--- config.mk ---
export PLATFORM = ihp-sg13g2
export DESIGN_NAME = settle_timer
export DESIGN_NICKNAME = d
export VERILOG_FILES = /design/src/rtl/sweep_pkg.sv /design/src/rtl/sweep_response_checker_settle_timer.sv
export SDC_FILE = /design/constraint.sdc
export NUM_CORES = 1
export LEC_CHECK = 0
export BUFFER_PORTS_ARGS = -buffer_cell sg13g2_buf_2
export CAP_MARGIN = 25
export CORE_AREA = 18 18 81 84
export DETAILED_ROUTE_END_ITERATION = 8
export DIE_AREA = 0 0 99 102
export GPL_TIMING_DRIVEN = 0
export PLACE_DENSITY_LB_ADDON = 0.2
export SYNTH_ARGS = -nofsm -noshare
export SYNTH_HDL_FRONTEND = slang
export SYNTH_SLANG_ARGS = --single-unit
--- constraint.sdc ---
create_clock -name clk -period 0.95 [get_ports clk]
set_clock_uncertainty 0.2 [all_clocks]
set_input_delay 0.095 -clock clk [delete_from_list [all_inputs] [get_ports clk]]
set_output_delay 0.095 -clock clk [all_outputs]
set_load 0.01 [all_outputs]
--- src/rtl/sweep_pkg.sv ---
// Shared types and defaults for the sweep response checker.
package sweep_pkg;
  typedef enum logic [1:0] {
    IDLE   = 2'd0,
    DRIVE  = 2'd1,
    SAMPLE = 2'd2,
    FINISH = 2'd3
  } state_t;

  localparam int DEF_N_IN          = 5;
  localparam int DEF_SETTLE_CYCLES = 2;
  // Settle counter width; covers the legal 0..15 settle range.
  localparam int SETTLE_W          = 4;
endpackage

--- src/rtl/sweep_response_checker_settle_timer.sv ---
// Settle timer: load a cycle count, count down, pulse expire on the last cycle.
module settle_timer
  import sweep_pkg::*;
#(
  parameter int W = SETTLE_W
) (
  input  logic         clk,
  input  logic         rst,
  input  logic         load,
  input  logic [W-1:0] cycles,
  output logic         expire
);
  logic [W-1:0] cnt;

  // Counter holds the remaining wait cycles, including the current one.
  always_ff @(posedge clk) begin
    if (rst)             cnt <= '0;
    else if (load)       cnt <= cycles;
    else if (cnt != '0)  cnt <= cnt - W'(1);
  end

  // Expire during the final counted cycle so the consumer can leave on the next edge.
  always_comb begin
    expire = (cnt == W'(1));
  end
endmodule

==> results.toml <==
[outcome]
status = "finished clean"

[finish]
instances_no_fill = 44
top_register = "cnt"
antenna_cells = 0
largest_reg_flops = 4
final_cell_mix = "9 x buf_2, 6 x dlygate4sd3_1, 4 x tiehi"
nNetsFinal = 53
final_core_util_pct = 15.4
fill_cells = 309
final_common_cell = "buf_2"
areaGrowthSynthToFinish_pct = 58.9
drive_above_1_share_pct = 31.8
reg.largest.list = "cnt x4"

[placement]
dpl.hpwl_um = 635
gp_congestion = 0.458
dp.cells = 33
place.port_buffers = 7

[sta]
max_freq_mhz = 1090
slew_violations = 0
worst_pin_slew_ns = 0.0978
hold_viol = 0
whs_ns = 0.0109
tns_ns = 0
layout_min_cycle_time_ns = 0.917
fin_crit_sh_pct = 96.5
setup_viol = 0
rsz0062_at_grt = "true"
drv_fanout = 0
slew_headroom_pct = 96.1

[global_routing]
antenna_found_initial = 0
grt_pass1_wl_um = 1260
grt_max_degree = 8
gr-total-overflow = 0
grt_pass1_vias = 216
grt_usage_pct = 1.31

[setup_path]
slowest_stage = "dlygate4sd3_1"
arrival_ns = 0.73
r2r-start = "cnt[0]"
crit_family = "buffers and inverters"
required_ns = 0.76
worstSetupPathType = "input pin to register"
path_buf_inv = 2
cp_max_fo = 7
cp-start-kind = "input pin"
r2r-end = "cnt[2]"
reg2reg_depth = 3
endpoint_kind = "register"
slowest_delay_ns = 0.41
r2r_setup_slack_ns = 0.06
path_cells = "buf_2, dlygate4sd3_1, nand2_1, a21oi_2"

[die]
nWellTaps = 0
die_area_sq_um = 10100
initial_utilization_pct = 9.68
num_io_pins = 8
die-height_um = 102
die-width_um = 99
core_area_sq_um = 4010
rows = 17

[worst_hold_path]
whs_endpoint = "cnt[3]"
whs_path_depth = 3
hp-start = "load"
hold_path.class = "input pin to register"

[pwr]
power_density_nw_per_um2 = 696
p_leak_nw = 212
fin_total_pwr_uw = 429
worst_ir_drop_vdd_mv = 2.22

[clock_network]
cts-htree-levels = 1
cts_root_buffer = "buf_2"
clkTransAtPathRegs_ns = 0.03
cts_buffers = 3
tritoncts = "built"
clock_latency_ns = 0.13
cts.sink_count = 4
clock_path_buffers = 2

[synthesis]
synth_area_sq_um = 388
seq_area_frac_synth_pct = 50.5
synth_top_area_share_pct = 50.5
synth_seq_cells = 4
yosysWarnings = 1
ys_types = 14
synthTopCellsByArea = "dfrbpq_1 50%, a21o_1 6.5%, nor2_1 5.6%, nor2b_1 4.7%, o21ai_1 4.7%"
yosys.area.top_type = "dfrbpq_1"
syn_area_per_cell_sq_um = 16.9
syn_inst = 23

[drt]
post_drt_wl_per_cell_um = 19.0
routed_wl_um = 834
firstDrtPassIters = 4
num_vias = 213
wl_metal2_um = 402
postRouteAntennaNets = 0
drc = 0
avgViaCountPerCell = 4.84
metal4_length_um = 45
metal3_length_um = 386
drt_iter0_drc = 7

[flow_run]
max_cap_violations = 0
==> report_power, final <==
part	switching (mW)	internal, mW
Sequential	0.00832	0.247
Clock	0.0402	0.0615
Combinational	0.0273	0.0451
==> metrics by stage <==
stage	cell area, sq um	worst slack [ns]
global placement	474	0.0633
finish	617	0.0334
detailed placement	474	0.0692
global route	617	-0.00329
floorplan	410	0.111
CTS	599	0.000616
==> repair_timing <==
action | CTS | global route
hold buffers | 6 | 0
setup endpoints to repair | 0 | 4
resized for setup | 0 | 3
setup buffers | 0 | 3
endpoints found under the hold margin | 4 | 0
==> worst max-delay path by stage <==
stage	startpoint	to	slack, ns	cells after the start
after detailed placement	cnt[0]	cnt[2]	0.07	3
after CTS	cnt[1]	expire	0.0006	3
after global placement	cnt[0]	cnt[2]	0.06	3
after floorplan	cnt[0]	cnt[2]	0.11	3
final	load	cnt[2]	0.03	4
after global routing	cnt[1]	expire	-0.003	3
==> worst min-delay path: cells and delay by family <==
kind | cells | cell delay, ns
buf+inv | 1 | 0.09
compound gates | 1 | 0.09
simple gates | 1 | 0.04
==> routing by layer <==
layer	part of all wire [%]	vias to the layer above	global-route usage, %
Metal5	0	-	0
Metal1	-	120	-
Metal3	46	5	1.67
Metal2	48	88	3.81
Metal4	5.4	0	0
==> synthesized netlist by cell type <==
cell and instances:
a21o_1 2, a21oi_1 1, a21oi_2 1, a22oi_1 1, and2_1 1, dfrbpq_1 4, nand2_1 2, nor2_1 3
nor2b_1 2, nor3_2 1, o21ai_1 2, or3_1 1, tiehi 1, xor2_1 1
==> cell families (layout without fill, tap and decap cells) <==
family / after synthesis / count (layout) / share of synthesized area (%)
simple gates: 10 / 10 / 23.8
compound gates: 7 / 7 / 20.1
flops: 4 / 4 / 50.5
other cells: 1 / 4 / 1.87
xor+xnor: 1 / 1 / 3.74
buf+inv: 0 / 18 / 0
==> final cells by class <==
| class | count | area (sq um) | area share, % |
|---|---|---|---|
| Sequential cell | 4 | 200 | 32.4 |
| Timing Repair Buffer | 15 | 174 | 28.2 |
| Tie cell | 4 | 29.0 | 4.71 |
| Clock buffer | 3 | 27.2 | 4.41 |
| Multi-Input combinational cell | 18 | 187 | 30.3 |
Power figures use the tool's default switching activity.
